### src/rtl/ram_port_arbiter_pkg.sv
// Shared constants, response-route record and pointer helper for ram_port_arbiter.
package ram_arb_pkg;

    localparam int unsigned BW_DEF    = 32'd32;
    localparam int unsigned AW_DEF    = 32'd5;
    localparam int unsigned N_REQ_DEF = 32'd4;
    localparam int unsigned OWN_W     = 32'd3;

    typedef struct packed {
        logic             valid;
        logic [OWN_W-1:0] owner;
        logic             port_sel;
        logic             bypass;
    } rsp_route_t;

    function automatic int unsigned rr_next(input int unsigned idx, input int unsigned n);
        return (idx + 32'd1) % n;
    endfunction

endpackage

### src/rtl/ram_port_arbiter_if.sv
// Requester, response and RAM-port signal bundle; the arbiter sits on the slave modport.
interface ram_arb_if
    import ram_arb_pkg::*;
#(
    parameter int unsigned BW    = BW_DEF,
    parameter int unsigned AW    = AW_DEF,
    parameter int unsigned N_REQ = N_REQ_DEF
) ();

    logic [N_REQ-1:0]    req_valid;
    logic [N_REQ-1:0]    req_write;
    logic [N_REQ*AW-1:0] req_addr;
    logic [N_REQ*BW-1:0] req_wdata;
    logic [N_REQ-1:0]    req_ready;
    logic [N_REQ-1:0]    rsp_valid;
    logic [N_REQ*BW-1:0] rsp_rdata;
    logic                ram_write_en;
    logic [BW-1:0]       ram_data_in;
    logic [AW-1:0]       ram_addr_in;
    logic                ram_read_en1;
    logic [AW-1:0]       ram_addr_out_1;
    logic [BW-1:0]       ram_data_out1;
    logic                ram_read_en2;
    logic [AW-1:0]       ram_addr_out_2;
    logic [BW-1:0]       ram_data_out2;

    modport slave (
        input  req_valid, req_write, req_addr, req_wdata, ram_data_out1, ram_data_out2,
        output req_ready, rsp_valid, rsp_rdata,
        output ram_write_en, ram_data_in, ram_addr_in,
        output ram_read_en1, ram_addr_out_1, ram_read_en2, ram_addr_out_2
    );

    modport master (
        output req_valid, req_write, req_addr, req_wdata, ram_data_out1, ram_data_out2,
        input  req_ready, rsp_valid, rsp_rdata,
        input  ram_write_en, ram_data_in, ram_addr_in,
        input  ram_read_en1, ram_addr_out_1, ram_read_en2, ram_addr_out_2
    );

endinterface

### src/rtl/ram_port_arbiter_rr_arbiter.sv
// Combinational round-robin picker: first asserted request at or after i_ptr, wrapping.
module rr_arbiter
    import ram_arb_pkg::*;
#(
    parameter int unsigned N  = N_REQ_DEF,
    parameter int unsigned PW = 2
) (
    input  logic [N-1:0]  i_req,
    input  logic [PW-1:0] i_ptr,
    output logic [N-1:0]  o_grant,
    output logic [PW-1:0] o_idx,
    output logic          o_any
);

    // Scan from the pointer and keep the first hit.
    always_comb begin
        int unsigned j;
        logic        found;
        o_grant = '0;
        o_idx   = '0;
        found   = 1'b0;
        for (int unsigned k = 0; k < N; k++) begin
            j = (32'(i_ptr) + k) % N;
            if (!found && i_req[j]) begin
                o_grant[j] = 1'b1;
                o_idx      = PW'(j);
                found      = 1'b1;
            end else begin
                found = found;
            end
        end
        o_any = found;
    end

endmodule

### src/rtl/ram_port_arbiter.sv
// Shares a 1W/2R synchronous RAM between N_REQ requesters with round-robin grants.
// Define RAM_ARB_WR_BYPASS_EN to forward same-cycle write data to matching reads.
module ram_port_arbiter
    import ram_arb_pkg::*;
#(
    parameter int unsigned BW    = BW_DEF,
    parameter int unsigned AW    = AW_DEF,
    parameter int unsigned N_REQ = N_REQ_DEF
) (
    input  logic     clk,
    input  logic     rst,
    ram_arb_if.slave bus
);

    localparam int unsigned PW = $clog2(N_REQ);

    logic [PW-1:0]       r_wr_ptr, r_rd_ptr;
    rsp_route_t          r_route [2];
    logic [N_REQ*BW-1:0] r_rsp_hold;

    logic [N_REQ-1:0]    w_wr_req, w_rd_req, w_rd_req2;
    logic [N_REQ-1:0]    w_wr_gnt, w_rd_gnt1, w_rd_gnt2;
    logic [PW-1:0]       w_wr_idx, w_rd_idx1, w_rd_idx2, w_rd_last;
    logic                w_wr_any, w_rd_any1, w_rd_any2;
    logic [AW-1:0]       w_wr_addr, w_rd_addr1, w_rd_addr2;
    logic [BW-1:0]       w_wr_data, w_byp_word;
    logic                w_byp1, w_byp2;
    logic [BW-1:0]       w_port_data [2];
    logic [N_REQ-1:0]    w_rsp_valid;
    logic [N_REQ*BW-1:0] w_rsp_rdata;

    assign w_wr_req  = rst ? '0 : (bus.req_valid & bus.req_write);
    assign w_rd_req  = rst ? '0 : (bus.req_valid & ~bus.req_write);
    assign w_rd_req2 = w_rd_req & ~w_rd_gnt1;

    rr_arbiter #(.N(N_REQ), .PW(PW)) u_wr_arb (
        .i_req(w_wr_req), .i_ptr(r_wr_ptr), .o_grant(w_wr_gnt), .o_idx(w_wr_idx), .o_any(w_wr_any)
    );
    rr_arbiter #(.N(N_REQ), .PW(PW)) u_rd_arb1 (
        .i_req(w_rd_req), .i_ptr(r_rd_ptr), .o_grant(w_rd_gnt1), .o_idx(w_rd_idx1), .o_any(w_rd_any1)
    );
    // Second read port: same scan with the first winner removed.
    rr_arbiter #(.N(N_REQ), .PW(PW)) u_rd_arb2 (
        .i_req(w_rd_req2), .i_ptr(r_rd_ptr), .o_grant(w_rd_gnt2), .o_idx(w_rd_idx2), .o_any(w_rd_any2)
    );

    assign w_wr_addr  = bus.req_addr[w_wr_idx*AW +: AW];
    assign w_wr_data  = bus.req_wdata[w_wr_idx*BW +: BW];
    assign w_rd_addr1 = bus.req_addr[w_rd_idx1*AW +: AW];
    assign w_rd_addr2 = bus.req_addr[w_rd_idx2*AW +: AW];
    assign w_rd_last  = w_rd_any2 ? w_rd_idx2 : w_rd_idx1;

    assign bus.req_ready      = w_wr_gnt | w_rd_gnt1 | w_rd_gnt2;
    assign bus.ram_write_en   = w_wr_any;
    assign bus.ram_addr_in    = w_wr_any ? w_wr_addr : '0;
    assign bus.ram_data_in    = w_wr_any ? w_wr_data : '0;
    assign bus.ram_read_en1   = w_rd_any1;
    assign bus.ram_addr_out_1 = w_rd_any1 ? w_rd_addr1 : '0;
    assign bus.ram_read_en2   = w_rd_any2;
    assign bus.ram_addr_out_2 = w_rd_any2 ? w_rd_addr2 : '0;

`ifdef RAM_ARB_WR_BYPASS_EN
    logic [BW-1:0] r_byp_data;

    assign w_byp1     = w_wr_any & w_rd_any1 & (w_wr_addr == w_rd_addr1);
    assign w_byp2     = w_wr_any & w_rd_any2 & (w_wr_addr == w_rd_addr2);
    assign w_byp_word = r_byp_data;

    // Capture granted write data for reads that hit the same address.
    always_ff @(posedge clk) begin
        if (rst) begin
            r_byp_data <= '0;
        end else if (w_wr_any) begin
            r_byp_data <= w_wr_data;
        end else begin
            r_byp_data <= r_byp_data;
        end
    end
`else
    assign w_byp1     = 1'b0;
    assign w_byp2     = 1'b0;
    assign w_byp_word = '0;
`endif

    // Pick the data source for each read port's response.
    always_comb begin
        for (int p = 0; p < 2; p++) begin
            if (r_route[p].bypass) begin
                w_port_data[p] = w_byp_word;
            end else if (r_route[p].port_sel) begin
                w_port_data[p] = bus.ram_data_out2;
            end else begin
                w_port_data[p] = bus.ram_data_out1;
            end
        end
    end

    // Steer port data to its owner; idle slices show the last delivered value.
    always_comb begin
        w_rsp_valid = '0;
        w_rsp_rdata = r_rsp_hold;
        for (int p = 0; p < 2; p++) begin
            for (int i = 0; i < N_REQ; i++) begin
                if (!rst && r_route[p].valid && (r_route[p].owner == OWN_W'(i))) begin
                    w_rsp_valid[i]          = 1'b1;
                    w_rsp_rdata[i*BW +: BW] = w_port_data[p];
                end else begin
                    w_rsp_valid[i] = w_rsp_valid[i];
                end
            end
        end
    end

    assign bus.rsp_valid = w_rsp_valid;
    assign bus.rsp_rdata = w_rsp_rdata;

    // Pointers, response routes and held read data.
    always_ff @(posedge clk) begin
        if (rst) begin
            r_wr_ptr   <= '0;
            r_rd_ptr   <= '0;
            r_route[0] <= '0;
            r_route[1] <= '0;
            r_rsp_hold <= '0;
        end else begin
            if (w_wr_any) begin
                r_wr_ptr <= PW'(rr_next(32'(w_wr_idx), N_REQ));
            end else begin
                r_wr_ptr <= r_wr_ptr;
            end
            if (w_rd_any1) begin
                r_rd_ptr <= PW'(rr_next(32'(w_rd_last), N_REQ));
            end else begin
                r_rd_ptr <= r_rd_ptr;
            end
            r_route[0] <= '{w_rd_any1, OWN_W'(w_rd_idx1), 1'b0, w_byp1};
            r_route[1] <= '{w_rd_any2, OWN_W'(w_rd_idx2), 1'b1, w_byp2};
            r_rsp_hold <= w_rsp_rdata;
        end
    end

endmodule
### src/flat_wrapper.sv
// flat-port wrapper written by rule: the top's interface ports become plain ports
module ram_port_arbiter_flat import ram_arb_pkg::*;
#(
    parameter int unsigned BW    = BW_DEF,
    parameter int unsigned AW    = AW_DEF,
    parameter int unsigned N_REQ = N_REQ_DEF
)
  (clk, rst, bus_req_valid, bus_req_write, bus_req_addr, bus_req_wdata, bus_ram_data_out1, bus_ram_data_out2, bus_req_ready, bus_rsp_valid, bus_rsp_rdata, bus_ram_write_en, bus_ram_data_in, bus_ram_addr_in, bus_ram_read_en1, bus_ram_addr_out_1, bus_ram_read_en2, bus_ram_addr_out_2);
  ram_arb_if #(.BW(BW), .AW(AW), .N_REQ(N_REQ)) bus_i ();
  input  logic clk;
  input  logic rst;
  input wire logic [$bits(bus_i.req_valid)-1:0] bus_req_valid;
  input wire logic [$bits(bus_i.req_write)-1:0] bus_req_write;
  input wire logic [$bits(bus_i.req_addr)-1:0] bus_req_addr;
  input wire logic [$bits(bus_i.req_wdata)-1:0] bus_req_wdata;
  input wire logic [$bits(bus_i.ram_data_out1)-1:0] bus_ram_data_out1;
  input wire logic [$bits(bus_i.ram_data_out2)-1:0] bus_ram_data_out2;
  output wire logic [$bits(bus_i.req_ready)-1:0] bus_req_ready;
  output wire logic [$bits(bus_i.rsp_valid)-1:0] bus_rsp_valid;
  output wire logic [$bits(bus_i.rsp_rdata)-1:0] bus_rsp_rdata;
  output wire logic [$bits(bus_i.ram_write_en)-1:0] bus_ram_write_en;
  output wire logic [$bits(bus_i.ram_data_in)-1:0] bus_ram_data_in;
  output wire logic [$bits(bus_i.ram_addr_in)-1:0] bus_ram_addr_in;
  output wire logic [$bits(bus_i.ram_read_en1)-1:0] bus_ram_read_en1;
  output wire logic [$bits(bus_i.ram_addr_out_1)-1:0] bus_ram_addr_out_1;
  output wire logic [$bits(bus_i.ram_read_en2)-1:0] bus_ram_read_en2;
  output wire logic [$bits(bus_i.ram_addr_out_2)-1:0] bus_ram_addr_out_2;
  assign bus_i.req_valid = bus_req_valid;
  assign bus_i.req_write = bus_req_write;
  assign bus_i.req_addr = bus_req_addr;
  assign bus_i.req_wdata = bus_req_wdata;
  assign bus_i.ram_data_out1 = bus_ram_data_out1;
  assign bus_i.ram_data_out2 = bus_ram_data_out2;
  assign bus_req_ready = bus_i.req_ready;
  assign bus_rsp_valid = bus_i.rsp_valid;
  assign bus_rsp_rdata = bus_i.rsp_rdata;
  assign bus_ram_write_en = bus_i.ram_write_en;
  assign bus_ram_data_in = bus_i.ram_data_in;
  assign bus_ram_addr_in = bus_i.ram_addr_in;
  assign bus_ram_read_en1 = bus_i.ram_read_en1;
  assign bus_ram_addr_out_1 = bus_i.ram_addr_out_1;
  assign bus_ram_read_en2 = bus_i.ram_read_en2;
  assign bus_ram_addr_out_2 = bus_i.ram_addr_out_2;
  ram_port_arbiter #(.BW(BW), .AW(AW), .N_REQ(N_REQ)) u_core (.clk(clk), .rst(rst), .bus(bus_i));
endmodule
### config.mk
export PLATFORM = ihp-sg13g2
export DESIGN_NAME = ram_port_arbiter_flat
export DESIGN_NICKNAME = d
export VERILOG_FILES = /design/src/rtl/ram_port_arbiter_pkg.sv /design/src/rtl/ram_port_arbiter_if.sv /design/src/rtl/ram_port_arbiter_rr_arbiter.sv /design/src/rtl/ram_port_arbiter.sv /design/src/flat_wrapper.sv
export SDC_FILE = /design/constraint.sdc
export NUM_CORES = 1
export LEC_CHECK = 0
export CORE_ASPECT_RATIO = 0.6
export CORE_MARGIN = 20
export CORE_UTILIZATION = 58
export DETAILED_ROUTE_END_ITERATION = 7
export DONT_BUFFER_PORTS = 1
export PLACE_DENSITY = 0.8
export SLEW_MARGIN = 0
export SYNTH_ARGS = -nofsm -noshare
export SYNTH_HDL_FRONTEND = slang
export SYNTH_SLANG_ARGS = --single-unit
export TNS_END_PERCENT = 10
### constraint.sdc
create_clock -name clk -period 1.5 [get_ports clk]
set_clock_uncertainty 0.05 [all_clocks]
set_input_delay 0.225 -clock clk [delete_from_list [all_inputs] [get_ports clk]]
set_output_delay 0.225 -clock clk [all_outputs]
set_load 0.02 [all_outputs]
### ihp-sg13g2_excerpts/config.mk
# Some lines of ihp-sg13g2/config.mk
# A value set with ?= is a default, which the design's own settings replace.
export DONT_USE_CELLS += \
sg13g2_lgcp_1 \
sg13g2_sighold \
sg13g2_slgcp_1 \
sg13g2_dfrbp_2
export IO_PLACER_V ?= Metal2
export IO_PLACER_H ?= Metal3
export MIN_ROUTING_LAYER    ?= Metal2
export MAX_ROUTING_LAYER    ?= Metal5
### ihp-sg13g2_excerpts/tech.lef
# Some lines of ihp-sg13g2/lef/sg13g2_tech.lef
LAYER Metal1
  TYPE ROUTING ;
  DIRECTION HORIZONTAL ;
  PITCH 0.42 ;
  WIDTH 0.16 ;
END Metal1
LAYER Metal2
  TYPE ROUTING ;
  DIRECTION VERTICAL ;
  PITCH 0.48 ;
  WIDTH 0.20 ;
END Metal2
LAYER Metal3
  TYPE ROUTING ;
  DIRECTION HORIZONTAL ;
  PITCH 0.42 ;
  WIDTH 0.20 ;
END Metal3
LAYER Metal4
  TYPE ROUTING ;
  DIRECTION VERTICAL ;
  PITCH 0.48 ;
  WIDTH 0.20 ;
END Metal4
LAYER Metal5
  TYPE ROUTING ;
  DIRECTION HORIZONTAL ;
  PITCH 0.42 ;
  WIDTH 0.20 ;
END Metal5
# Some lines of ihp-sg13g2/lef/sg13g2_stdcell.lef
SITE CoreSite
  CLASS CORE ;
  SIZE 0.48 BY 3.78 ;
END CoreSite
### ihp-sg13g2_excerpts/setRC.tcl
# Some lines of ihp-sg13g2/setRC.tcl
# Resistance in kohm and capacitance in pF, per um of wire. Final timing uses extracted values instead.
set_layer_rc -layer Metal2 -resistance 2.53519E-03 -capacitance 1.69121E-04
set_layer_rc -layer Metal3 -resistance 1.54329E-03 -capacitance 1.82832E-04
set_layer_rc -layer Metal4 -resistance 6.31424E-04 -capacitance 1.66454E-04
set_layer_rc -layer Metal5 -resistance 6.84051E-04 -capacitance 8.57431E-05
set_wire_rc -signal -resistance 2.07259E-03 -capacitance 1.73072E-04
set_wire_rc -clock -resistance 2.48603E-03 -capacitance 1.44812E-04
### ihp-sg13g2_excerpts/cells.lib
/* Parts of the Liberty data used for synthesis and timing (excerpt, values as in the source). It
   holds, for a selection of cell families, the type with the most instances after synthesis of run
   1. Some cells of the worst setup path after synthesis of run 1 are included. Some of that path's
   arcs have their delay table, with only the index points near the path's slews and loads. Where
   several tables fit an arc's edges, the slowest sets its delay; tables that set no delay on this
   path are left out. Further tables are examples, with their first few index points only.
   Everything else is left out. */
/* ihp-sg13g2/lib/sg13g2_stdcell_typ_1p20V_25C.lib */
library (sg13g2_stdcell_typ_1p20V_25C) {
  delay_model : table_lookup;
  capacitive_load_unit (1,pf);
  leakage_power_unit : "1pW";
  time_unit : "1ns";
  voltage_unit : "1V";
  input_threshold_pct_fall : 50;
  input_threshold_pct_rise : 50;
  nom_temperature : 25;
  nom_voltage : 1.2;
  output_threshold_pct_fall : 50;
  output_threshold_pct_rise : 50;
  slew_lower_threshold_pct_fall : 20;
  slew_lower_threshold_pct_rise : 20;
  slew_upper_threshold_pct_fall : 80;
  slew_upper_threshold_pct_rise : 80;
  operating_conditions (sg13g2_stdcell_typ_1p20V_25C) {
    process : 1;
    temperature : 25;
    voltage : 1.2;
  }
  power_lut_template (POWER_7x7ds1) {
    variable_1 : input_transition_time;
    variable_2 : total_output_net_capacitance;
  }
  lu_table_template (TIMING_DELAY_7x7ds1) {
    variable_1 : input_net_transition;
    variable_2 : total_output_net_capacitance;
  }
  power_lut_template (passive_POWER_7x1ds1) {
    variable_1 : input_transition_time;
  }
  cell (sg13g2_a21oi_1) {
    area : 9.072;
    cell_leakage_power : 114.477;
    pin (Y) {
      direction : "output";
      function : "!((A1*A2)+B1)";
    }
    pin (A1) {
      direction : "input";
      capacitance : 0.00301392;
      rise_capacitance : 0.00298592;
      fall_capacitance : 0.00304192;
    }
    pin (A2) {
      direction : "input";
      capacitance : 0.00304949;
      rise_capacitance : 0.00309582;
      fall_capacitance : 0.00300316;
    }
    pin (B1) {
      direction : "input";
      capacitance : 0.00287829;
      rise_capacitance : 0.0029488;
      fall_capacitance : 0.00280779;
    }
  }
  cell (sg13g2_a221oi_1) {
    area : 14.5152;
    pin (Y) {
      direction : "output";
      function : "!((A1*A2)+(B1*B2)+C1)";
      timing () {
        related_pin : "A2";
        timing_sense : negative_unate;
        timing_type : combinational;
        when : "(A1 * B1 * !B2 * !C1)";
        cell_rise (TIMING_DELAY_7x7ds1) {
          index_1 ("0.0186, 0.0966");
          index_2 ("0.001, 0.0234");
          values ( \
            "0.118621, 0.318279", \
            "0.148888, 0.349803" \
          );
        }
      }
    }
    pin (A1) {
      direction : "input";
      capacitance : 0.00296655;
      rise_capacitance : 0.00294125;
      fall_capacitance : 0.00299185;
    }
    pin (A2) {
      direction : "input";
      capacitance : 0.00300247;
      rise_capacitance : 0.00305076;
      fall_capacitance : 0.00295419;
    }
    pin (B1) {
      direction : "input";
      capacitance : 0.00292453;
      rise_capacitance : 0.00291621;
      fall_capacitance : 0.00293285;
    }
    pin (B2) {
      direction : "input";
      capacitance : 0.00302059;
      rise_capacitance : 0.00308525;
      fall_capacitance : 0.00295594;
    }
    pin (C1) {
      direction : "input";
      capacitance : 0.0028559;
      rise_capacitance : 0.00293337;
      fall_capacitance : 0.00277843;
    }
  }
  cell (sg13g2_and2_2) {
    area : 10.8864;
    pin (X) {
      direction : "output";
      function : "(A*B)";
      timing () {
        related_pin : "B";
        timing_sense : positive_unate;
        timing_type : combinational;
        cell_fall (TIMING_DELAY_7x7ds1) {
          index_1 ("0.0186, 0.0966");
          index_2 ("0.001, 0.0468");
          values ( \
            "0.074497, 0.139171", \
            "0.114146, 0.179688" \
          );
        }
      }
    }
    pin (A) {
      direction : "input";
      capacitance : 0.00253864;
      rise_capacitance : 0.00254264;
      fall_capacitance : 0.00253463;
    }
    pin (B) {
      direction : "input";
      capacitance : 0.00255322;
      rise_capacitance : 0.00261141;
      fall_capacitance : 0.00249503;
    }
  }
  cell (sg13g2_buf_8) {
    area : 23.5872;
    pin (X) {
      direction : "output";
      function : "A";
      timing () {
        related_pin : "A";
        timing_sense : positive_unate;
        timing_type : combinational;
        cell_fall (TIMING_DELAY_7x7ds1) {
          index_1 ("0.0186, 0.0966");
          index_2 ("0.001, 0.1872, 0.312");
          values ( \
            "0.0630408, 0.128584, 0.164302", \
            "0.100198, 0.166951, 0.202729" \
          );
        }
      }
    }
    pin (A) {
      direction : "input";
      capacitance : 0.00856578;
      rise_capacitance : 0.00870885;
      fall_capacitance : 0.00842272;
    }
  }
  cell (sg13g2_dfrbpq_1) {
    area : 48.9888;
    cell_leakage_power : 510.516;
    pin (Q) {
      direction : "output";
      function : "IQ";
    }
    pin (CLK) {
      direction : "input";
      capacitance : 0.00276968;
      rise_capacitance : 0.00296935;
      fall_capacitance : 0.00253673;
      internal_power () {
        rise_power (passive_POWER_7x1ds1) {
          index_1 ("0.0186, 0.0966, 0.174");
          values ( \
            "0.0110468, 0.0106605, 0.0106869" \
          );
        }
      }
    }
    pin (D) {
      direction : "input";
      capacitance : 0.00141962;
      rise_capacitance : 0.00140953;
      fall_capacitance : 0.00142972;
    }
    pin (RESET_B) {
      direction : "input";
      capacitance : 0.00508666;
      rise_capacitance : 0.00509659;
      fall_capacitance : 0.00507838;
    }
    ff (IQ,IQN) {
      clear : "RESET_B'";
      clocked_on : "CLK";
      next_state : "D";
    }
  }
  cell (sg13g2_mux2_1) {
    area : 18.144;
    cell_leakage_power : 246.339;
    pin (X) {
      direction : "output";
      function : "(!S*A0)+(S*A1)";
      timing () {
        related_pin : "S";
        timing_sense : negative_unate;
        timing_type : combinational;
        when : "(A0 * !A1)";
        cell_fall (TIMING_DELAY_7x7ds1) {
          index_1 ("0.0186, 0.0966, 0.174");
          index_2 ("0.001, 0.0234");
          values ( \
            "0.138607, 0.204684", \
            "0.171992, 0.237997", \
            "0.193266, 0.259153" \
          );
        }
      }
      internal_power () {
        related_pin : "S";
        rise_power (POWER_7x7ds1) {
          index_1 ("0.0186, 0.0966, 0.174");
          index_2 ("0.001, 0.0234");
          values ( \
            "0.00907677, 0.00945737", \
            "0.00898543, 0.00934673", \
            "0.00895423, 0.00924473" \
          );
        }
      }
    }
    pin (A0) {
      direction : "input";
      capacitance : 0.00278055;
      rise_capacitance : 0.00282301;
      fall_capacitance : 0.00273808;
    }
    pin (A1) {
      direction : "input";
      capacitance : 0.00288461;
      rise_capacitance : 0.0029269;
      fall_capacitance : 0.00284232;
    }
    pin (S) {
      direction : "input";
      capacitance : 0.00505031;
      rise_capacitance : 0.00509659;
      fall_capacitance : 0.00500403;
    }
  }
  cell (sg13g2_nor2b_2) {
    area : 12.7008;
    pin (Y) {
      direction : "output";
      function : "!(A+!B_N)";
      timing () {
        related_pin : "A";
        timing_sense : negative_unate;
        timing_type : combinational;
        cell_fall (TIMING_DELAY_7x7ds1) {
          index_1 ("0.0186, 0.0966");
          index_2 ("0.001, 0.0468, 0.078");
          values ( \
            "0.0200522, 0.0762119, 0.112291", \
            "0.0392955, 0.122412, 0.161426" \
          );
        }
      }
    }
    pin (A) {
      direction : "input";
      capacitance : 0.00567165;
      rise_capacitance : 0.00582798;
      fall_capacitance : 0.00551533;
    }
    pin (B_N) {
      direction : "input";
      capacitance : 0.00268047;
      rise_capacitance : 0.00272502;
      fall_capacitance : 0.00263592;
    }
  }
  cell (sg13g2_o21ai_1) {
    area : 9.072;
    pin (Y) {
      direction : "output";
      function : "!((A1+A2)*B1)";
      timing () {
        related_pin : "A2";
        timing_sense : negative_unate;
        timing_type : combinational;
        cell_fall (TIMING_DELAY_7x7ds1) {
          index_1 ("0.0186, 0.0966, 0.174");
          index_2 ("0.001, 0.0234");
          values ( \
            "0.0393224, 0.133673", \
            "0.0625656, 0.168741", \
            "0.0752713, 0.197652" \
          );
        }
      }
    }
    pin (A1) {
      direction : "input";
      capacitance : 0.00337155;
      rise_capacitance : 0.00346418;
      fall_capacitance : 0.00327892;
    }
    pin (A2) {
      direction : "input";
      capacitance : 0.0033406;
      rise_capacitance : 0.00352754;
      fall_capacitance : 0.00315366;
    }
    pin (B1) {
      direction : "input";
      capacitance : 0.00320963;
      rise_capacitance : 0.00329962;
      fall_capacitance : 0.00311964;
    }
  }
}
-- Cells and area after synthesis of run 1, for the excerpt's cell types
- cells by type (library cell ; count ; area of all instances (µm²)):
    mux2_1 ; 182 ; 3302.2
    a21oi_1 ; 149 ; 1351.7
    dfrbpq_1 ; 139 ; 6809.4
    o21ai_1 ; 93 ; 843.7
    buf_8 ; 7 ; 165.1
    nor2b_2 ; 5 ; 63.5
    a221oi_1 ; 2 ; 29.0
    and2_2 ; 1 ; 10.9
    other types (28) ; 640 ; 5670.0
    all cells ; 1218 ; 18245.6

-- Cell delays on the worst setup path before layout of run 1
OpenSTA, ideal clock, no wires.
- path type: input -> output
- input arrival: 0.2250 ns
- arc by arc (library cell ; pins ; edges ; input transition (ns) ; fanout ; output load (pF) ; cell delay (ns)):
    buf_8 ; A->X ; rise->rise ; 0.0000 ; 6 ; 0.0273 ; 0.0571
    nor2b_2 ; A->Y ; rise->fall ; 0.0262 ; 1 ; 0.0084 ; 0.0315
    buf_8 ; A->X ; fall->fall ; 0.0305 ; 9 ; 0.0283 ; 0.0783
    and2_2 ; B->X ; fall->fall ; 0.0265 ; 2 ; 0.0114 ; 0.0933
    buf_8 ; A->X ; fall->fall ; 0.0345 ; 10 ; 0.0320 ; 0.0816
    a21oi_2 ; B1->Y ; fall->rise ; 0.0280 ; 1 ; 0.0035 ; 0.0509
    o21ai_1 ; A2->Y ; rise->fall ; 0.0422 ; 1 ; 0.0030 ; 0.0549
    a221oi_1 ; A2->Y ; fall->rise ; 0.0391 ; 2 ; 0.0138 ; 0.2409
    buf_8 ; A->X ; rise->rise ; 0.2397 ; 10 ; 0.0516 ; 0.1545
    mux2_1 ; S->X ; rise->fall ; 0.0478 ; 1 ; 0.0032 ; 0.1575
    o21ai_1 ; A2->Y ; fall->rise ; 0.0355 ; 1 ; 0.0200 ; 0.1999
- arrival time: 1.4254 ns
- data required time: 1.2250 ns
- slack: -0.2004 ns

==> results of run 1 <==
==> kinds of logic (layout without fill, tap and decap cells) <==
logic type             after synthesis  count (layout)  synth area share
AO/OA/AOI/OAI                      297             297             0.154
AND/OR/NAND/NOR                    423             423             0.203
flip-flops                         139             139             0.373
other                                1             139          0.000398
XOR/XNOR                             1               1          0.000796
buffers and inverters              171             523            0.0790
multiplexers                       186             186             0.189
==> metrics by stage <==
stage / utilization / std cells / total power, mW
after floorplan: - / 1356 / 6.21
after global placement: 0.730 / 1589 / 6.68
after detailed placement: 0.732 / 1596 / 6.72
after CTS: 0.844 / 1703 / 11.5
after global routing: 0.860 / 1708 / 12.0
final: 0.860 / 1708 / 11.8
==> Yosys cell counts (2+ instances only) <==
cell type,number,area share
a221oi_1,2,0.0016
nand2b_1,3,0.0015
a22oi_1,49,0.029
and3_1,2,0.0014
inv_2,4,0.0016
and4_1,2,0.0016
nor3_1,3,0.0015
nand2_1,81,0.032
nor2b_2,5,0.0035
a21oi_1,149,0.074
nand4_1,8,0.0048
and3_2,2,0.0014
o21ai_1,93,0.046
mux2_1,182,0.18
mux4_1,4,0.0084
nand3b_1,4,0.0028
nor2_1,46,0.018
a21oi_2,2,0.0016
or2_1,2,0.00099
buf_8,7,0.0090
nand2_2,5,0.0030
and2_1,139,0.069
buf_2,55,0.027
nor2b_1,99,0.049
buf_1,37,0.015
buf_4,12,0.0095
dfrbpq_1,139,0.37
a21o_1,2,0.0014
inv_1,56,0.017
nand3_1,18,0.0089
==> placed cells by master, fill, tap and decap left out, types with 4 or more instances in the layout <==
cell,netlist,layout
buf_16,0,38
nor2b_2,5,12
o21ai_1,93,93
dfrbpq_1,139,134
tiehi,1,139
a21oi_2,2,53
mux2_1,182,148
nand3b_1,4,4
nor2_1,46,39
mux2_2,0,34
nand2_2,5,12
nor2_2,0,7
inv_2,4,45
nand2_1,81,74
and2_1,139,134
nor2b_1,99,92
nand4_1,8,8
buf_2,55,86
buf_8,7,128
a21oi_1,149,98
mux4_1,4,4
buf_1,37,162
dfrbpq_2,0,5
buf_4,12,37
and2_2,1,6
a22oi_1,49,49
inv_1,56,25
nand3_1,18,18
==> metal layers <==
| layer | GRT usage | wire, um | vias to the layer above |
|---|---|---|---|
| Metal2 | 0.466 | 33300 | 5956 |
| Metal1 | - | - | 5088 |
| Metal5 | 0.0000716 | 244 | - |
| Metal4 | 0.0414 | 9720 | 56 |
| Metal3 | 0.253 | 27400 | 1163 |
==> power by group <==
part           internal, mW  total (mW)  switching, mW
logic                 0.847        1.85           1.00
clock network          3.19        4.78           1.59
registers              5.16        5.19         0.0335
total                  9.19        11.8           2.63
==> worst max-delay path: cells and delay by family (launching register included) <==
family          cells  cell delay [ps]
mux                 1              140
compound gates      4              570
flops               1              210
simple gates        1              170
buf+inv             3              350
==> worst paths after layout <==
| path | from | endpoint | slack (ps) |
|---|---|---|---|
| setup / recovery | u_core.r_rd_ptr[1] | bus_ram_addr_out_1[1] | -600 |
| hold / removal | bus_ram_data_out1[10] | u_core.r_rsp_hold[106] | 50 |
| setup reg to reg | u_core.r_route[0][3] | u_core.r_rsp_hold[76] | -280 |
| hold reg to reg | u_core.r_rsp_hold[81] | u_core.r_rsp_hold[81] | 410 |
==> final cells by class <==
| class | instances | area [um2] |
|---|---|---|
| tie | 139 | 1010 |
| timing repair buffer | 403 | 5750 |
| multi-input combinational | 907 | 10400 |
| fill | 888 | 4250 |
| inverter | 60 | 414 |
| clock inverter | 11 | 59.9 |
| sequential | 139 | 6820 |
| clock buffer | 49 | 1500 |
==> what timing repair did <==
action	in CTS	in global routing
pin swaps	69	34
hold buffers	1	0
endpoints found under the hold margin	3	0
cloned	0	0
setup buffers	53	5
setup endpoints to repair	187	187
gates resized for setup	254	65
==> state kept, by name (all words and copies together), names as in the netlist <==
signal / count
u_core.r_wr_ptr: 2
u_core.r_rsp_hold: 128
u_core.r_rd_ptr: 2
u_core.r_route: 7
==> metrics.md, run 1 <==
| Metric | Value |
|---|---|
| Initial DRC Count | 1,370 |
| Setup-failing EPs final | 184 |
| Post-route DRC | 0 |
| Hold depth | 3 |
| Mapped Cells | 1,218 |
| Max-fanout violation count | 1 |
| Unrepaired setup endpoints after global routing | true |
| N_taps | 0 |
| CTS Buffer Depth | 3 |
| Hold Worst Slack | ~48 ps |
| Register bit count reported by yosys | 139 |
| Syn-to-layout area delta | 42.4% |
| IO Count | 408 |
| Cell area after layout | between 20,000 and 30,000 um2 |
| Crit Path Category | reg -> out |
| Gr usage total | 0.182 |
| Slowest CP cell | a22oi_1 |
| Final #Nets | 1,921 |
| GRT overflow | 0 |
| Largest net degree at the start of global routing | 17 |
| DP HPWL | 45.8 mm |
| Failing checks | fanout limit, setup timing |
| Endpoints failing hold | 0 |
| CTS tree | done |
| Crit-path most repeated cell | a22oi_1 |
| Slew Limit Fails | 0 |
| Area of the core | 30,200 um2 |
| Placer congestion estimate | between 0.6 and 0.7 |
| Clk root buf | buf_8 |
| Synthesized area | 18,200 um2 |
| Crit path launch type | register |
| Setup WS pre-CTS | -536 ps |
| Row count | 35 |
| Setup ws final | -598 ps |
| Worst-path maximum fanout | 3 |
| VDD IR max | 0.0111 V |
| Worst min path class | in -> reg |
| Power density over the cells | 455 nW/um2 |
| Pleak | 571 nW |
| DRT Pass-1 Iters | 5 |
| Ys flop type | dfrbpq_1 |
| Vias in the first global route | between 10,000 and 15,000 |
| Die height | about 180 um |
| CTS Sinks | 139 |
| Worst stage delay on the critical path | about 220 ps |
| Post-DRT Antenna Nets | 0 |
| Post-synthesis sequential area ratio | 0.373 |
| Later-pin clock latency in the skew report | 370 ps |
| Max cap viols | 0 |
| First-pass GRT wire length | 97.5 mm |
| Critical Path AT | 1820 ps |
| Final WL | about 70 mm |
| Fin Setup TNS | -58,170 ps |
| Worst path required time | 1220 ps |
| Peak Freq | approximately 0.48 GHz |
| Worst slew pin tran | 320 ps |
| IO buf count | 0 |
| Mean post-synth cell area | 15.0 um2 |
| # H-tree levels | 5 |
| Placed cell area | 22,100 um2 |
| Max_slew headroom | 0.872 |
| Worst reg2reg path depth | 20 |
| Via-to-Cell Ratio | 7.18 |
| Die ar. | 47,700 um2 |
| Worst-path clk slew | 30 ps |
| Synth warn | 1 |
| Fin crit share | 1.40 |
| Final Critical Period | 2100 ps |
| Initial antenna violation count | 0 |
| Avg WL per Cell | about 41 um |
| CTS Buf Count | 49 |
| Share of layout cells above drive strength 1 | 0.275 |
| Crit-path cells | nor2b_2 > buf_1 > a22oi_1 > o21ai_1 > a22oi_1 > buf_2 > mux2_1 > a22oi_1 > inv_2 |
| Status | complete, but fails checks |
| Distinct cells, synth | 36 |
| Die W | 269 um |
| Crit end category | primary output |
| DR vias | ~12,000 |
| Initial Util | 0.604 |
| Antenna diodes | 0 |
(Power assumes the default switching activity.)
==> run 2: changes to the inputs <==
- CORE_UTILIZATION: 58 -> 50
- PLACE_DENSITY: 0.8 -> 0.68
==> metrics.md, run 2 (synthesized netlist as in run 1, its figures left out) <==
| Metric | Value |
|---|---|
| Reg with most FFs | u_core.r_rsp_hold |
| Die height | between 150 and 200 um |
| CTS Buffer Depth | 3 |
| Die W | 287 um |
| Initial Util | 0.516 |
| Worst reg2reg path depth | 8 |
| Share of layout cells above drive strength 1 | 0.256 |
| Status | complete, but fails checks |
| Commonest non-fill, non-tap cell in the layout | mux2_1 |
| Initial DRC Count | 682 |
| GRT overflow | 0 |
| Biggest regs | u_core.r_rsp_hold: 128 flops, u_core.r_route: 7 flops |
| CTS Sinks | 139 |
| Gr usage total | 0.128 |
| Critical Path AT | about 1700 ps |
| CP Buf/Inv Count | 4 |
| Area of the multi-input gates | 10,300 um2 |
| Hold endpoint | u_core.r_rsp_hold[77] |
| Worst stage delay on the critical path | 220 ps |
| Hold depth | 3 |
| Crit Path Category | reg -> out |
| Fin crit share | 1.34 |
| Max cap viols | 0 |
| Post-DRT Antenna Nets | 0 |
| Worst-path maximum fanout | 8 |
| Worst path required time | 1220 ps |
| Slowest CP cell | dfrbpq_2 |
| DR vias | 10,100 |
| Worst min path class | in -> reg |
| Max-fanout violation count | 1 |
| # H-tree levels | 5 |
| Crit end category | primary output |
| VDD IR max | between 0.009 and 0.01 V |
| Post-route DRC | 0 |
| Unrepaired setup endpoints after global routing | true |
| Placer congestion estimate | a little under 0.6 |
| IO Count | 408 |
| Setup ws final | -505 ps |
| Worst slew pin tran | 333 ps |
| Max FFs per register | about 130 |
| Critical R2R Capture | u_core.r_rsp_hold[30] |
| Post-layout util | 0.713 |
| Largest net degree at the start of global routing | 17 |
| DRT Pass-1 Iters | 5 |
| Peak Freq | between 0.4 and 0.5 GHz |
| N_taps | 0 |
| FF-to-FF Start | u_core.r_route[0][3] |
| Hold Path Origin | bus_ram_data_out1[13] |
| Final #Nets | 1,894 |
| First-pass GRT wire length | 78.5 mm |
| Row count | 38 |
| Crit-path cells | o21ai_1 > a21oi_1 > a22oi_1 > buf_8 > buf_16 > buf_16 > mux2_1 > a22oi_1 > inv_2 |
| Vias in the first global route | 10,200 |
| Pleak | 865 nW |
| Failing checks | fanout limit, setup timing |
| Avg WL per Cell | ~33 um |
| CTS Buf Count | 49 |
| DP HPWL | 44.2 mm |
| Final WL | between 50 and 60 mm |
| Slew Limit Fails | 0 |
| Final Critical Period | between 2000 and 2500 ps |
| Initial antenna violation count | 0 |
| Die ar. | 53,900 um2 |
| Syn-to-layout area delta | 38.3% |
| # fillers | 1,601 |
| IO buf count | 0 |
| Reg2reg setup slack | 40 ps |
| Later-pin clock latency in the skew report | between 300 and 400 ps |
| Setup-failing EPs final | about 180 |
| Via-to-Cell Ratio | 6.03 |
| Power density over the cells | 458 nW/um2 |
| Crit path launch type | register |
| Endpoints failing hold | 0 |
| Critical path's top delay family | compound AO/OA/AOI/OAI gates |
| Setup WS pre-CTS | -322 ps |
| Commonest non-fill, non-tap cells in the layout | mux2_1, tiehi, dfrbpq_1 |
| Area of the core | approximately 35,000 um2 |
| Clk root buf | buf_8 |
| Worst-path clk slew | ~30 ps |
| CTS tree | done |
| Max_slew headroom | 0.867 |
| Antenna diodes | 0 |
| FF/Latch Area | around 6800 um2 |
-- run 2: cell count changes in the layout (fill, tap and decap cells not counted), sizes merged --
cell / change
buf: -27
-- run 2: worst max-delay path by stage --
stage / from / to / slack [ps] / depth (start not counted)
after global placement: bus_req_valid[2] / bus_ram_addr_out_2[0] / -210 / 10
after CTS: u_core.r_wr_ptr[1] / bus_ram_data_in[29] / -450 / 11
after global routing: u_core.r_wr_ptr[1] / bus_ram_data_in[21] / -600 / 10
after floorplan: rst / bus_ram_addr_out_2[0] / -190 / 11
final: u_core.r_wr_ptr[1] / bus_ram_data_in[21] / -500 / 9
after detailed placement: bus_req_valid[2] / bus_ram_data_in[29] / -320 / 11
-- run 2: layer usage --
metal,global-route usage,share of wire,wire length [um],up-vias
Metal4,0.00468,0.039,2160,9
Metal2,0.300,0.51,28000,4732
Metal5,0.000769,0.0025,139,-
Metal1,-,-,-,5041
Metal3,0.215,0.45,24900,348
-- run 2: tightest hold or removal path, stage by stage --
cell	delay, ps
a21oi_2	60
a21oi_2	80
and2_1	70
-- run 2: power by group --
part / total [mW] / switching (mW) / internal, mW
logic: 1.78 / 0.902 / 0.880
registers: 5.19 / 0.0264 / 5.16
clock network: 4.58 / 1.40 / 3.18
total: 11.5 / 2.33 / 9.22
-- run 2: area by class of cell --
cell class,instances,share of cell area
Sequential cell,139,0.270
Inverter,60,0.0161
Clock buffer,49,0.0596
Tie cell,139,0.0400
Timing Repair Buffer,376,0.204
Multi-Input combinational cell,907,0.408
Clock inverter,11,0.00237
-- run 2: what timing repair did --
| action | CTS | global route |
|---|---|---|
| resized for setup | 147 | 89 |
| setup endpoints to repair | 183 | 188 |
| hold buffers | 1 | 0 |
| endpoints found under the hold margin | 3 | 0 |
| setup buffers | 8 | 5 |
| pin swaps | 38 | 37 |
-- run 2: per-stage QoR --
stage                     TNS [ps]  hold slack, ps  std cells  total power [mW]  cell area (um2)
after floorplan              -1760             318       1356              6.21            19300
after global routing        -67640            25.1       1681              11.9            25200
after CTS                   -51790            23.3       1676              11.4            24400
after detailed placement    -10240             254       1609              6.77            22100
final                       -46390            46.9       1681              11.5            25200
after global placement       -7490             254       1606              6.75            22100
==> run 3: changes to the inputs <==
- SYNTH_HIERARCHICAL: not set -> 1
==> metrics.md, run 3 <==
| Metric | Value |
|---|---|
| Mux cell area share after synthesis | 0.0959 |
| Row count | 39 |
| Cell area after layout | 27,400 um2 |
| Ys flop type | dfrbpq_1 |
| Worst-path clk slew | 30 ps |
| Power density over the cells | 432 nW/um2 |
| Total chip power | 11.8 mW |
| Crit Path Category | reg -> out |
| Finished Layout Cells | approximately 1,800 |
| Reg with most FFs | u_core/r_rsp_hold |
| DP HPWL | approximately 48 mm |
| Setup-failing EPs final | about 200 |
| Via-to-Cell Ratio | 6.70 |
| Later-pin clock latency in the skew report | 370 ps |
| Worst path required time | 1220 ps |
| Endpoints failing hold | 0 |
| Status | complete, but fails checks |
| Die height | 191 um |
| Final #Nets | 2,041 |
| Fin crit share | 1.46 |
| Peak Freq | 0.458 GHz |
| Distinct cells, synth | 34 |
| GRT overflow | 0 |
| Sw Ratio | 0.213 |
| Reg2reg setup slack | -360 ps |
| Max FFs per register | roughly 130 |
| DRT Pass-1 Iters | 5 |
| CTS Buf Count | 49 |
| Slew Limit Fails | 0 |
| Fin Setup TNS | -48,180 ps |
| Synth warn | 7 |
| Initial antenna violation count | 0 |
| CTS tree | done |
| Avg WL per Cell | 36.4 um |
| Inst Count DP | 1,632 |
| Clk root buf | buf_8 |
| Failing checks | fanout limit, setup timing |
| Simple-gate area share of the yosys netlist | 0.251 |
| Mean post-synth cell area | roughly 16 um2 |
| # H-tree levels | 5 |
| Clk network pwr share | 0.391 |
| FF-to-FF Start | u_core/r_rd_ptr[1] |
| Critical R2R Capture | u_core/r_rd_ptr[1] |
| Post-layout util | 0.739 |
| Hold endpoint | u_core/r_route[0][4] |
| Seq pwr share | 0.440 |
| Initial DRC Count | 939 |
| Commonest non-fill, non-tap cell in the layout | buf_1 |
| XOR/XNOR Fraction of Synth Area | 0.00229 |
| Post-DRT Antenna Nets | 0 |
| Hold Worst Slack | 2.87 ps |
| Net Switching | 2.52 mW |
| DR vias | 12,200 |
| Most frequent cell after synthesis | dfrbpq_1 |
| Max_slew headroom | 0.848 |
| Initial Util | 0.514 |
| Final Critical Period | 2190 ps |
| Unrepaired setup endpoints after global routing | true |
| CTS Sinks | about 140 |
| Synth top area cells | dfrbpq_1, mux4_1, a221oi_1 |
| Placer congestion estimate | ~0.58 |
| Crit end category | primary output |
| Area of the core | around 37,000 um2 |
| Die W | 292 um |
| Setup WS pre-CTS | -544 ps |
| Max-fanout violation count | 1 |
| Hold Path Origin | rst |
| Compound-Gate Fraction of Synth Area | 0.209 |
| Worst-path maximum fanout | 8 |
| Worst slew pin tran | 382 ps |
| Vias in the first global route | 12,000 |
| IO Count | ~400 |
| Largest net degree at the start of global routing | 79 |
| Biggest regs | u_core/r_rsp_hold: 128 flops, u_core/r_route: 7 flops |
| Hold depth | 2 |
| N_taps | 0 |
| Largest area contributor in the netlist | dfrbpq_1 |
| Max cap viols | 0 |
| Worst min path class | in -> reg |
| Pint | 9.30 mW |
| Commonest non-fill, non-tap cells in the layout | buf_1, buf_2, tiehi |
| Gr usage total | 0.147 |
| VDD IR max | 0.0102 V |
| Die ar. | 55,800 um2 |
| Commonest cells post-synth | dfrbpq_1, and2_1, a221oi_1 |
| Setup ws final | -686 ps |
| Comb pwr share | 0.168 |
| Post-synthesis sequential area ratio | 0.358 |
| Syn-to-layout area delta | 43.9% |
| Final WL | 66.6 mm |
| Crit path launch type | register |
| Mapped Cells | 1,214 |
| Share of layout cells above drive strength 1 | 0.299 |
| Share of the synthesized area in the top cell type | 0.358 |
| Worst reg2reg path depth | 14 |
| Pleak | 864 nW |
| Critical Path AT | between 1500 and 2000 ps |
| Synthesized area | about 19,000 um2 |
| CTS Buffer Depth | 3 |
| Antenna diodes | 0 |
| Post-route DRC | 0 |
| Placed cell area | ~23,000 um2 |
| IO buf count | 0 |
| First-pass GRT wire length | approximately 94 mm |
| Largest family of logic cells by synthesized area | simple AND/OR/NAND/NOR gates |
| Register bit count reported by yosys | 139 |
==> run 3: routing by layer <==
metal	vias up	track usage	routed length, um
Metal1	5724	-	-
Metal2	5862	0.354	32800
Metal3	647	0.244	29700
Metal4	8	0.00384	3980
Metal5	-	0	78
==> run 3: power groups by stage <==
stage                     registers (mW)  logic [mW]  clock network [mW]
after floorplan                     5.23        1.13                   0
after global placement              5.24        1.60                   0
after detailed placement            5.24        1.62                   0
after CTS                           5.20        1.89                4.63
after global routing                5.21        2.11                4.82
final                               5.21        1.99                4.63
==> run 3: cell families after synthesis <==
kind of cell / after synthesis
AOI/OAI and AO/OA: 341
xor gates and xnor gates: 3
buffers and inverters: 153
DFF: 139
muxes: 49
other: 1
and+or+nand+nor: 528
==> run 3: critical path: stages (launching register included) <==
cell and delay, ps:
dfrbpq_2 240, buf_1 120, buf_8 80, inv_2 30
a221oi_1 150, buf_2 140, nor3_2 60, buf_2 90
buf_1 70, or2_1 110, a221oi_1 230, or3_1 220
==> run 3: how the worst max path moves through the flow <==
stage	from	endpoint	slack, ps	depth (start not counted)
after global routing	u_core/r_rd_ptr[1]	bus_req_ready[1]	-780	11
after CTS	u_core/r_rd_ptr[1]	bus_ram_addr_out_2[4]	-540	11
after floorplan	rst	bus_ram_addr_out_2[0]	-450	15
after global placement	rst	bus_ram_addr_out_2[2]	-500	11
final	u_core/r_rd_ptr[1]	bus_req_ready[1]	-690	11
after detailed placement	rst	bus_ram_addr_out_2[3]	-540	14
==> run 3: area by class of cell <==
cell class / count / area (um2)
multi-input combinational: 921 / 11200
fill: 1614 / 9680
sequential: 139 / 6820
timing repair buffer: 548 / 6710
clock buffer: 49 / 1500
tie: 139 / 1010
inverter: 21 / 134
clock inverter: 11 / 59.9
==> run 3: what timing repair did <==
item / CTS / global route
endpoints found under the setup margin: 188 / 234
pin swaps: 71 / 39
gates resized for setup: 193 / 68
hold buffers: 75 / 0
setup buffers: 39 / 12
hold endpoints to repair: 124 / 0
